[config.mk]
export PLATFORM = asap7
export DESIGN_NAME = lzma2_output_serializer_flat
export DESIGN_NICKNAME = d
export VERILOG_FILES = /design/src/rtl/lzma2_output_serializer_pkg.sv /design/src/rtl/lzma2_output_serializer_if.sv /design/src/rtl/lzma2_output_serializer.sv /design/src/flat_wrapper.sv
export SDC_FILE = /design/constraint.sdc
export NUM_CORES = 1
export LEC_CHECK = 0
export BUFFER_PORTS_ARGS = -buffer_cell BUFx2_ASAP7_75t_R
export CORE_ASPECT_RATIO = 1.1
export CORE_MARGIN = 1
export CORE_UTILIZATION = 53
export CORNER = TC
export CTS_BUF_LIST = BUFx8_ASAP7_75t_R
export DETAILED_ROUTE_END_ITERATION = 6
export PLACE_DENSITY = 0.84
export SETUP_SLACK_MARGIN = 20.0
export SYNTH_ARGS = -nofsm -noshare
export SYNTH_HDL_FRONTEND = slang
export SYNTH_SLANG_ARGS = --single-unit
[constraint.sdc]
# times in ps, capacitances in fF
create_clock -name clk -period 340 [get_ports clk]
set_input_delay 51 -clock clk [delete_from_list [all_inputs] [get_ports clk]]
set_output_delay 51 -clock clk [all_outputs]
set_load 2 [all_outputs]
[src/rtl/lzma2_output_serializer_pkg.sv]
// Shared types, constants and byte-lane helpers for the LZMA2 output serializer.
package lzma2_output_serializer_pkg;

    localparam logic [7:0] LZMA2_END_MARKER   = 8'h00;
    localparam int         SER_BEATS_PER_WORD = 8;
    localparam logic [5:0] SER_WORD_BYTES     = 6'd32;

    typedef enum logic [1:0] {
        IDLE    = 2'd0,
        SHIFT   = 2'd1,
        MARKER  = 2'd2,
        TRAILER = 2'd3
    } ser_state_t;

    // A word is legal when it carries 1..32 bytes, and exactly 32 unless it closes the stream.
    function automatic logic bytes_legal(input logic [5:0] n, input logic last);
        logic ok;
        if (n == 6'd0 || n > SER_WORD_BYTES) begin
            ok = 1'b0;
        end else if (!last && n != SER_WORD_BYTES) begin
            ok = 1'b0;
        end else begin
            ok = 1'b1;
        end
        return ok;
    endfunction

    function automatic logic [3:0] keep_for(input logic [5:0] rem);
        logic [3:0] k;
        if (rem >= 6'd4) begin
            k = 4'b1111;
        end else begin
            case (rem[1:0])
                2'd0:    k = 4'b0000;
                2'd1:    k = 4'b0001;
                2'd2:    k = 4'b0011;
                2'd3:    k = 4'b0111;
                default: k = 4'b0000;
            endcase
        end
        return k;
    endfunction

    function automatic logic [2:0] beat_bytes(input logic [5:0] rem);
        logic [2:0] b;
        if (rem >= 6'd4) begin
            b = 3'd4;
        end else begin
            b = rem[2:0];
        end
        return b;
    endfunction

    function automatic logic [31:0] lane_mask(input logic [31:0] w, input logic [3:0] keep);
        logic [31:0] r;
        for (int j = 0; j < 4; j++) begin
            r[8*j +: 8] = keep[j] ? w[8*j +: 8] : 8'h00;
        end
        return r;
    endfunction

    function automatic logic [31:0] lane_pick(input logic [255:0] w, input logic [2:0] idx);
        logic [31:0] r;
        r = 32'h0000_0000;
        for (int i = 0; i < SER_BEATS_PER_WORD; i++) begin
            if (idx == 3'(i)) begin
                r = w[32*i +: 32];
            end
        end
        return r;
    endfunction

endpackage

[src/rtl/lzma2_output_serializer_if.sv]
// Word-in / beat-out stream bundle between the compression engine, serializer and host side.
interface lzma2_output_serializer_if;

    logic [255:0] in_data;
    logic         in_valid;
    logic         in_ready;
    logic         in_last;
    logic [5:0]   in_bytes;
    logic [31:0]  out_data;
    logic [3:0]   out_keep;
    logic         out_valid;
    logic         out_ready;
    logic         out_last;

    modport master (
        output in_data, in_valid, in_last, in_bytes, out_ready,
        input  in_ready, out_data, out_keep, out_valid, out_last
    );

    modport slave (
        input  in_data, in_valid, in_last, in_bytes, out_ready,
        output in_ready, out_data, out_keep, out_valid, out_last
    );

endinterface

[src/rtl/lzma2_output_serializer.sv]
// Serializes 256-bit compressed words into 32-bit little-endian beats, then appends
// the end-of-stream marker and an optional payload byte-count trailer.
module lzma2_output_serializer
    import lzma2_output_serializer_pkg::*;
#(
    parameter bit         EMIT_TRAILER = 1'b1,
    parameter logic [7:0] END_MARKER   = LZMA2_END_MARKER
) (
    input  logic                     clk,
    input  logic                     rst_n,
    lzma2_output_serializer_if.slave bus,
    output logic                     busy,
    output logic [31:0]              byte_count,
    output logic                     proto_err
);

    ser_state_t   state_r, state_s;
    logic [255:0] buf_r, buf_s;
    logic [5:0]   rem_r, rem_s;
    logic [2:0]   idx_r, idx_s;
    logic         last_r, last_s;
    logic         out_valid_r, out_valid_s;
    logic [31:0]  out_data_r, out_data_s;
    logic [3:0]   out_keep_r, out_keep_s;
    logic         out_last_r, out_last_s;
    logic         busy_r, busy_s;
    logic [31:0]  count_r, count_s;
    logic         proto_err_r, proto_err_s;
    logic         new_stream_r, new_stream_s;
    logic         ready_en_r;

    logic         in_ready_s, accept_s, hs_s, legal_s;
    logic [5:0]   eff_s, rem_next_s;
    logic [2:0]   idx_next_s;
    logic [3:0]   keep_next_s, keep_load_s;

    // Holds in_ready low while reset is asserted and until the first clock after release.
    always_ff @(posedge clk or negedge rst_n) begin
        if (!rst_n) begin
            ready_en_r <= 1'b0;
        end else begin
            ready_en_r <= 1'b1;
        end
    end

    // Word acceptance: idle, or chaining onto the final beat of a non-last word.
    always_comb begin
        in_ready_s = 1'b0;
        if (!ready_en_r) begin
            in_ready_s = 1'b0;
        end else if (state_r == IDLE) begin
            in_ready_s = 1'b1;
        end else if (state_r == SHIFT && rem_r <= 6'd4 && !last_r) begin
            in_ready_s = bus.out_ready;
        end else begin
            in_ready_s = 1'b0;
        end
    end

    // Next-state and next-beat computation; outputs are registered from these values.
    always_comb begin
        state_s      = state_r;
        buf_s        = buf_r;
        rem_s        = rem_r;
        idx_s        = idx_r;
        last_s       = last_r;
        out_valid_s  = out_valid_r;
        out_data_s   = out_data_r;
        out_keep_s   = out_keep_r;
        out_last_s   = out_last_r;
        busy_s       = busy_r;
        count_s      = count_r;
        proto_err_s  = proto_err_r;
        new_stream_s = new_stream_r;

        hs_s        = out_valid_r && bus.out_ready;
        accept_s    = in_ready_s && bus.in_valid;
        legal_s     = bytes_legal(bus.in_bytes, bus.in_last);
        eff_s       = legal_s ? bus.in_bytes : SER_WORD_BYTES;
        keep_load_s = keep_for(eff_s);
        rem_next_s  = rem_r - 6'd4;
        idx_next_s  = idx_r + 3'd1;
        keep_next_s = keep_for(rem_next_s);

        case (state_r)
            IDLE: begin
                out_valid_s = 1'b0;
            end
            SHIFT: begin
                if (hs_s) begin
                    count_s = count_r + {29'd0, beat_bytes(rem_r)};
                    if (rem_r > 6'd4) begin
                        rem_s      = rem_next_s;
                        idx_s      = idx_next_s;
                        out_keep_s = keep_next_s;
                        out_data_s = lane_mask(lane_pick(buf_r, idx_next_s), keep_next_s);
                    end else if (last_r) begin
                        state_s    = MARKER;
                        out_data_s = {24'h00_0000, END_MARKER};
                        out_keep_s = 4'b0001;
                        out_last_s = !EMIT_TRAILER;
                    end else begin
                        // Mid-stream gap; a same-cycle accept below overrides this.
                        state_s     = IDLE;
                        out_valid_s = 1'b0;
                        out_data_s  = 32'h0000_0000;
                        out_keep_s  = 4'b0000;
                        out_last_s  = 1'b0;
                    end
                end else begin
                    state_s = SHIFT;
                end
            end
            MARKER: begin
                if (hs_s && EMIT_TRAILER) begin
                    state_s    = TRAILER;
                    out_data_s = count_r;
                    out_keep_s = 4'b1111;
                    out_last_s = 1'b1;
                end else if (hs_s) begin
                    state_s      = IDLE;
                    out_valid_s  = 1'b0;
                    out_data_s   = 32'h0000_0000;
                    out_keep_s   = 4'b0000;
                    out_last_s   = 1'b0;
                    busy_s       = 1'b0;
                    new_stream_s = 1'b1;
                end else begin
                    state_s = MARKER;
                end
            end
            TRAILER: begin
                if (hs_s) begin
                    state_s      = IDLE;
                    out_valid_s  = 1'b0;
                    out_data_s   = 32'h0000_0000;
                    out_keep_s   = 4'b0000;
                    out_last_s   = 1'b0;
                    busy_s       = 1'b0;
                    new_stream_s = 1'b1;
                end else begin
                    state_s = TRAILER;
                end
            end
            default: begin
                state_s     = IDLE;
                out_valid_s = 1'b0;
                out_data_s  = 32'h0000_0000;
                out_keep_s  = 4'b0000;
                out_last_s  = 1'b0;
            end
        endcase

        if (accept_s) begin
            state_s      = SHIFT;
            buf_s        = bus.in_data;
            rem_s        = eff_s;
            idx_s        = 3'd0;
            last_s       = bus.in_last;
            out_valid_s  = 1'b1;
            out_keep_s   = keep_load_s;
            out_data_s   = lane_mask(bus.in_data[31:0], keep_load_s);
            out_last_s   = 1'b0;
            busy_s       = 1'b1;
            new_stream_s = 1'b0;
            // Only reachable from IDLE, so no payload count update competes with the clear.
            if (new_stream_r) begin
                count_s = 32'h0000_0000;
            end else begin
                count_s = count_s;
            end
            if (!legal_s) begin
                proto_err_s = 1'b1;
            end else begin
                proto_err_s = proto_err_s;
            end
        end else begin
            new_stream_s = new_stream_s;
        end
    end

    // State and output registers.
    always_ff @(posedge clk or negedge rst_n) begin
        if (!rst_n) begin
            state_r      <= IDLE;
            buf_r        <= 256'd0;
            rem_r        <= 6'd0;
            idx_r        <= 3'd0;
            last_r       <= 1'b0;
            out_valid_r  <= 1'b0;
            out_data_r   <= 32'h0000_0000;
            out_keep_r   <= 4'b0000;
            out_last_r   <= 1'b0;
            busy_r       <= 1'b0;
            count_r      <= 32'h0000_0000;
            proto_err_r  <= 1'b0;
            new_stream_r <= 1'b1;
        end else begin
            state_r      <= state_s;
            buf_r        <= buf_s;
            rem_r        <= rem_s;
            idx_r        <= idx_s;
            last_r       <= last_s;
            out_valid_r  <= out_valid_s;
            out_data_r   <= out_data_s;
            out_keep_r   <= out_keep_s;
            out_last_r   <= out_last_s;
            busy_r       <= busy_s;
            count_r      <= count_s;
            proto_err_r  <= proto_err_s;
            new_stream_r <= new_stream_s;
        end
    end

    assign bus.in_ready  = in_ready_s;
    assign bus.out_valid = out_valid_r;
    assign bus.out_data  = out_data_r;
    assign bus.out_keep  = out_keep_r;
    assign bus.out_last  = out_last_r;
    assign busy          = busy_r;
    assign byte_count    = count_r;
    assign proto_err     = proto_err_r;

endmodule

[src/flat_wrapper.sv]
// flat-port wrapper written by rule: the top's interface ports become plain ports
module lzma2_output_serializer_flat import lzma2_output_serializer_pkg::*;
#(
    parameter bit         EMIT_TRAILER = 1'b1,
    parameter logic [7:0] END_MARKER   = LZMA2_END_MARKER
)
  (clk, rst_n, busy, byte_count, proto_err, bus_in_data, bus_in_valid, bus_in_last, bus_in_bytes, bus_out_ready, bus_in_ready, bus_out_data, bus_out_keep, bus_out_valid, bus_out_last);
  lzma2_output_serializer_if bus_i ();
  input  logic clk;
  input  logic rst_n;
  output logic busy;
  output logic [31:0] byte_count;
  output logic proto_err;
  input wire logic [$bits(bus_i.in_data)-1:0] bus_in_data;
  input wire logic [$bits(bus_i.in_valid)-1:0] bus_in_valid;
  input wire logic [$bits(bus_i.in_last)-1:0] bus_in_last;
  input wire logic [$bits(bus_i.in_bytes)-1:0] bus_in_bytes;
  input wire logic [$bits(bus_i.out_ready)-1:0] bus_out_ready;
  output wire logic [$bits(bus_i.in_ready)-1:0] bus_in_ready;
  output wire logic [$bits(bus_i.out_data)-1:0] bus_out_data;
  output wire logic [$bits(bus_i.out_keep)-1:0] bus_out_keep;
  output wire logic [$bits(bus_i.out_valid)-1:0] bus_out_valid;
  output wire logic [$bits(bus_i.out_last)-1:0] bus_out_last;
  assign bus_i.in_data = bus_in_data;
  assign bus_i.in_valid = bus_in_valid;
  assign bus_i.in_last = bus_in_last;
  assign bus_i.in_bytes = bus_in_bytes;
  assign bus_i.out_ready = bus_out_ready;
  assign bus_in_ready = bus_i.in_ready;
  assign bus_out_data = bus_i.out_data;
  assign bus_out_keep = bus_i.out_keep;
  assign bus_out_valid = bus_i.out_valid;
  assign bus_out_last = bus_i.out_last;
  lzma2_output_serializer #(.EMIT_TRAILER(EMIT_TRAILER), .END_MARKER(END_MARKER)) u_core (.clk(clk), .rst_n(rst_n), .bus(bus_i), .busy(busy), .byte_count(byte_count), .proto_err(proto_err));
endmodule
==> out/qor.txt, run 1 <==
run status: complete, no violations
Fin. Hold Viols: 0
Int Pwr: 4306 uW
CTS tree: built
count of state elements after synthesis: 342
Final setup viols: 0
DIE HEIGHT: 24.95 um
core area: 471.5 um2
# diodes: 0
clock transition at the registers of the reported paths: 18 ps
initial core utilization: 0.5383
Worst Setup Path Type: register to register
Vias per Instance: 7.542
post-DR wirelength/cell: 2.628 um
global placement routability congestion: 0.6170
RSZ-0062 raised after global routing: true
HP Class: input pin to register
Crit path arrival time: 397 ps
reg2reg setup slack: 11 ps
vias after detailed routing: 22500
TritonCTS Buffers: 42
Clock Tree Buf Depth: 3
Startpoint Class: register
yosys warns: 1
fmax: 3035 MHz
part of the power in registers: 0.373
GRT Residual Overflow: 0
Net Sw Power: 2475 uW
synthesized netlist cell count: 1683
DP HPWL: 5414 um
synth top area cells: DFFASRHQNx1, AO21x1, NOR2x1, BUFx2, AND2x2
Residual DRC: 0
Clock Skew: 7.801 ps
CTS Sinks: 342
Clock power frac: 0.142
Mapped Area: 253.8 um2
Detailed Route WL: 7840 um
Main synth FF type: DFFASRHQNx1
area delta synth->final: 34.36%
min Tclk post-route: 329.5 ps
Pleak: 0.2396 uW
worst slew pin tran: 154.1 ps
area share of the largest cell type after synthesis: 0.5108
Yosys cell types: 35
Combinational Power Share: 0.485
WP data required: 408 ps
Place WS: 3.933 ps
1st-pass router iterations: 6
top sig layer: M7
filler cell count: 2071
sequential fraction of the synthesis area: 0.5108
global-route wire length before repair: 11430 um
DRT iter0 DRCs: 844
Avg Inst Size Synth: 0.1508 um2
layout cell share with drive strength beyond 1: 0.4202
fin crit share: 0.9690
max-slew violations: 0
total power: 6782 uW
max-cap violation count: 0
M2 WL: 2409 um
later-pin clock latency in the skew report: 88 ps
PwrDens: 19890 nW/um2
GR Util All Layers: 0.1597
antenna-violating nets left: 0
CP peak stage delay: 71 ps
Critical Path End Type: register
Switching Fraction: 0.3650
largest net degree at the start of global routing: 61
crit path max fanout: 6
Setup TNS Final: 0 ps
row count: 84
M3 Wirelength: 3709 um
family with the most delay on the worst path: simple AND/OR/NAND/NOR gates
die span in x: 22.87 um
Die ar.: 570.5 um2
peak supply drop: 8.178 mV
# H-tree levels: 2
post-route setup slack: 10.54 ps
Synth async-reset ratio: 1.000
Synth area leader: DFFASRHQNx1
Cell Chain, Critical Path: OR4x1 > OR4x1 > OR4x2 > OR4x2 > XNOR2x1 > AND2x2
Root Driver: BUFx8
# port buffers: 339
Final #Nets: 3054
slowest CP cell: DFFASRHQNx1
IO Pins: 340
wire length on M4: 1354 um
Worst slew margin: 0.5185
number of global-route vias before repair: 20100
Worst Path Buf+Inv: 0
==> cells in the mapped netlist (7+ instances only) <==
library cell,count
AO21x1,358
DFFASRHQNx1,342
NOR2x1,259
BUFx2,122
INVx1,102
AND2x2,80
OA21x2,56
OR3x1,48
OA211x2,39
NAND2x1,29
OA22x2,26
OAI21x1,24
XNOR2x2,24
AO32x1,23
OA222x2,20
AO221x1,18
OR2x2,17
AND3x1,15
AOI21x1,10
OR4x1,10
AOI221x1,8
OAI22x1,8
OR5x1,7
==> registers in the layout, summed over array words and instances, names as in the netlist <==
| name | flops |
|---|---|
| u_core.buf_r | 256 |
| u_core.bus.out_data | 32 |
| u_core.bus.out_keep | 4 |
| u_core.bus.out_last | 1 |
| u_core.bus.out_valid | 1 |
| u_core.busy | 1 |
| u_core.byte_count | 32 |
| u_core.idx_r | 3 |
| u_core.last_r | 1 |
| u_core.new_stream_r | 1 |
| u_core.proto_err | 1 |
| u_core.ready_en_r | 1 |
| u_core.rem_r | 6 |
| u_core.state_r | 2 |
==> worst min-delay path, cell delays in order <==
cell    delay [ps]
BUFx2           16
BUFx2           18
AO21x1          20
==> layout make-up <==
class / instances / area [um2] / area share
clock inverter: 21 / 1.327 / 0.003890
tap: 168 / 4.899 / 0.01436
clock buffer: 51 / 8.923 / 0.02616
timing repair buffer: 846 / 66.02 / 0.1936
multi-input combinational: 1110 / 110.7 / 0.3247
tie: 343 / 15.00 / 0.04399
sequential: 342 / 129.6 / 0.3801
inverter: 102 / 4.491 / 0.01317
==> power groups by stage <==
stage                     Combinational, uW  Clock, uW  Sequential, uW
after global placement                 3000          0            2530
after global routing                   3390       1000            2550
after floorplan                        2420          0            2450
after CTS                              3180        958            2510
final                                  3290        965            2530
after detailed placement               3040          0            2540
==> cells by family after synthesis <==
group / synth area share
flip-flops: 0.5108
AO/OA/AOI/OAI: 0.2479
AND/OR/NAND/NOR: 0.1681
buffers and inverters: 0.05514
other: 0.0001723
XOR/XNOR: 0.01792
==> worst paths after layout <==
check | start | endpoint | cells after the start
min in group asynchronous | rst_n | u_core.byte_count[9]$_DFF_PN0_ | 3
hold reg to reg | u_core.new_stream_r$_DFFE_PN1P_ | u_core.new_stream_r$_DFFE_PN1P_ | 1
setup reg to reg | u_core.byte_count[9]$_DFF_PN0_ | u_core.byte_count[31]$_DFF_PN0_ | 6
setup / recovery | u_core.byte_count[9]$_DFF_PN0_ | u_core.byte_count[31]$_DFF_PN0_ | 6
max in group asynchronous | rst_n | u_core.buf_r[147]$_DFFE_PN0P_ | 4
hold / removal | bus_in_data[186] | u_core.buf_r[186]$_DFFE_PN0P_ | 3
==> repair_timing <==
action                                  CTS  global route
gates resized for setup                  12            16
setup buffers                            20            10
hold buffers                            367            19
pin swaps                                 9            13
endpoints found under the hold margin   363            19
endpoints found under the setup margin   40            48
cloned                                    1             2
==> per-stage QoR <==
step	cells	instance area, um2	util	hold WS [ps]
global route	2983	341.0	0.7233	-0.5962
detailed placement	2492	298.5	0.6331	58.62
floorplan	2025	268.8	-	24.33
finish	2983	341.0	0.7233	2.718
CTS	2952	337.8	0.7165	0.03618
global placement	2492	298.5	0.6331	56.54
==> cells in the final DEF (no fill, tap or decap), drive strengths merged, types with 18 or more instances in the layout <==
cell type,netlist,routed
AO21,358,358
OA21,56,56
OA211,39,39
AND2,81,81
XNOR2,28,28
OA222,20,20
OA22,26,26
OAI21,24,24
BUF,128,897
OR3,48,48
AO32,23,23
TIEHI,1,343
DFFASRHQN,342,342
INV,102,122
NOR2,259,259
NAND2,29,29
AO221,18,18
==> routing by layer <==
| layer | vias to the layer above | GRT usage |
|---|---|---|
| M4 | 329 | 0.04602 |
| M1 | 7683 | - |
| M6 | 4 | 0 |
| M5 | 4 | 0.05029 |
| M3 | 2577 | 0.3154 |
| M7 | - | 0 |
| M2 | 11900 | 0.3758 |
Note: power is estimated with default switching activity, not from simulation.
==> inputs of run 2 (changes only) <==
SETUP_SLACK_MARGIN = not set   (was 20.0)
==> run 2 against run 1 <==
Net effect: global-route usage fell by 0.44 points; sequential cell count did not move; clock-buffer cell count rose by 1; via count fell by 2.4%; sequential share of layout area rose by 0.98 points; power fell by 1.6%; register-to-register slack got worse by 5 ps; first-iteration DRC count fell by 8.2%; clock power fell by 1%; critical path type unchanged.
==> out/qor.txt, run 2 (synthesis gave the netlist of run 1 again) <==
clock transition at the registers of the reported paths: 16 ps
# H-tree levels: 2
Root Driver: BUFx8
vias after detailed routing: 21960
DRT iter0 DRCs: 775
commonest non-fill, non-tap cell in the layout: BUFx2
max reg flops: 256
max-slew violations: 0
Worst Setup Path Type: register to register
layout cell share with drive strength beyond 1: 0.3983
Worst slew margin: 0.2457
post-DR wirelength/cell: 2.653 um
crit path max fanout: 56
M3 Wirelength: 3584 um
Final setup viols: 0
Setup TNS Final: 0 ps
Fin. Hold Viols: 0
HP Class: input pin to register
fmax: 2987 MHz
IO Pins: 340
1st-pass router iterations: 6
worst slew pin tran: 241.4 ps
PwrDens: 20070 nW/um2
CTS Sinks: 342
initial core utilization: 0.5383
fin crit share: 0.9847
Place WS: 1.717 ps
Vias per Instance: 7.619
min Tclk post-route: 334.8 ps
Residual DRC: 0
Startpoint Class: register
GRT Residual Overflow: 0
global-route wire length before repair: 11080 um
Clock Skew: 4.710 ps
row count: 84
largest net degree at the start of global routing: 61
antenna-violating nets left: 0
CTS tree: built
# diodes: 0
Crit path arrival time: 411 ps
Biggest register: u_core.buf_r
family with the most delay on the worst path: compound AO/OA/AOI/OAI gates
core area: 471.5 um2
Detailed Route WL: 7647 um
post-route setup slack: 5.196 ps
M2 WL: 2380 um
Worst Path Buf+Inv: 2
DIE HEIGHT: 24.95 um
Critical Path End Type: register
CP most frequent cell: AO21x1
GR Util All Layers: 0.1553
top sig layer: M7
run status: complete, no violations
CP peak stage delay: 71 ps
later-pin clock latency in the skew report: 85 ps
slowest CP cell: DFFASRHQNx1
global placement routability congestion: 0.6245
peak supply drop: 8.495 mV
Final Hold Slack: 4.227 ps
# port buffers: 339
Die ar.: 570.5 um2
Pleak: 0.2288 uW
Clock Tree Buf Depth: 3
Cell Chain, Critical Path: AO21x1 > AND4x1 > OA21x2 > BUFx6f > BUFx10 > NOR2x1 > AO21x1
RSZ-0062 raised after global routing: false
Final #Nets: 2957
die span in x: 22.87 um
wire length on M4: 1324 um
most frequent cells in the layout: BUFx2, AO21x1, TIEHIx1
max-cap violation count: 0
area delta synth->final: 30.97%
TritonCTS Buffers: 41
DP HPWL: 5440 um
number of global-route vias before repair: 19280
WP data required: 416 ps
[run 2: worst paths after layout]
path	cells after the start	startpoint	slack, ps	to
worst max-delay path	7	u_core.rem_r[1]$_DFFE_PN0P_	5	u_core.buf_r[135]$_DFFE_PN0P_
worst max register to register	7	u_core.rem_r[1]$_DFFE_PN0P_	5	u_core.buf_r[135]$_DFFE_PN0P_
worst min-delay path	3	bus_in_data[130]	4	u_core.buf_r[130]$_DFFE_PN0P_
min in group asynchronous	4	rst_n	15	u_core.new_stream_r$_DFFE_PN1P_
max in group asynchronous	5	rst_n	194	u_core.buf_r[134]$_DFFE_PN0P_
worst min register to register	1	u_core.proto_err$_DFFE_PN0P_	59	u_core.proto_err$_DFFE_PN0P_
[run 2: per-stage QoR]
stage	instance area [um2]	std cells	power [uW]	util
2_1_floorplan	268.8	2025	4872	-
3_3_place_gp	298.7	2491	5523	0.6335
3_5_place_dp	298.7	2491	5570	0.6335
4_1_cts	328.5	2833	6564	0.6968
5_1_grt	332.4	2882	6838	0.7050
6_report	332.4	2882	6673	0.7050
[run 2: final cells by class]
cell class | count | area (um2)
inverters | 102 | 4.491
fillers | 2127 | 139.1
clock inverters | 15 | 0.7144
repair buffers | 750 | 58.38
tie cells | 343 | 15.00
multi-input cells | 1110 | 110.2
well taps | 168 | 4.899
flip-flops and latches | 342 | 129.6
clock buffers | 52 | 9.098
[run 2: where the power goes]
part | total (uW) | leakage, uW | internal, uW | switching [uW]
clock | 955 | 0.0129 | 524 | 430
sequential | 2550 | 0.0590 | 2040 | 506
combinational | 3170 | 0.157 | 1690 | 1480
[run 2: worst min-delay path, stage by stage]
cell    delay (ps)
BUFx2           15
BUFx2           17
AO21x1          20
[run 2: layer usage]
layer / track usage / vias to the layer above
M6: 0 / 2
M1: - / 7487
M3: 0.2977 / 2492
M7: 0 / -
M2: 0.3763 / 11650
M4: 0.04770 / 317
M5: 0.04617 / 6
[run 2: timing repair]
item	CTS	global route
hold buffers	275	41
setup buffers	0	8
endpoints found under the hold margin	344	41
setup endpoints to repair	0	27
resized for setup	0	3
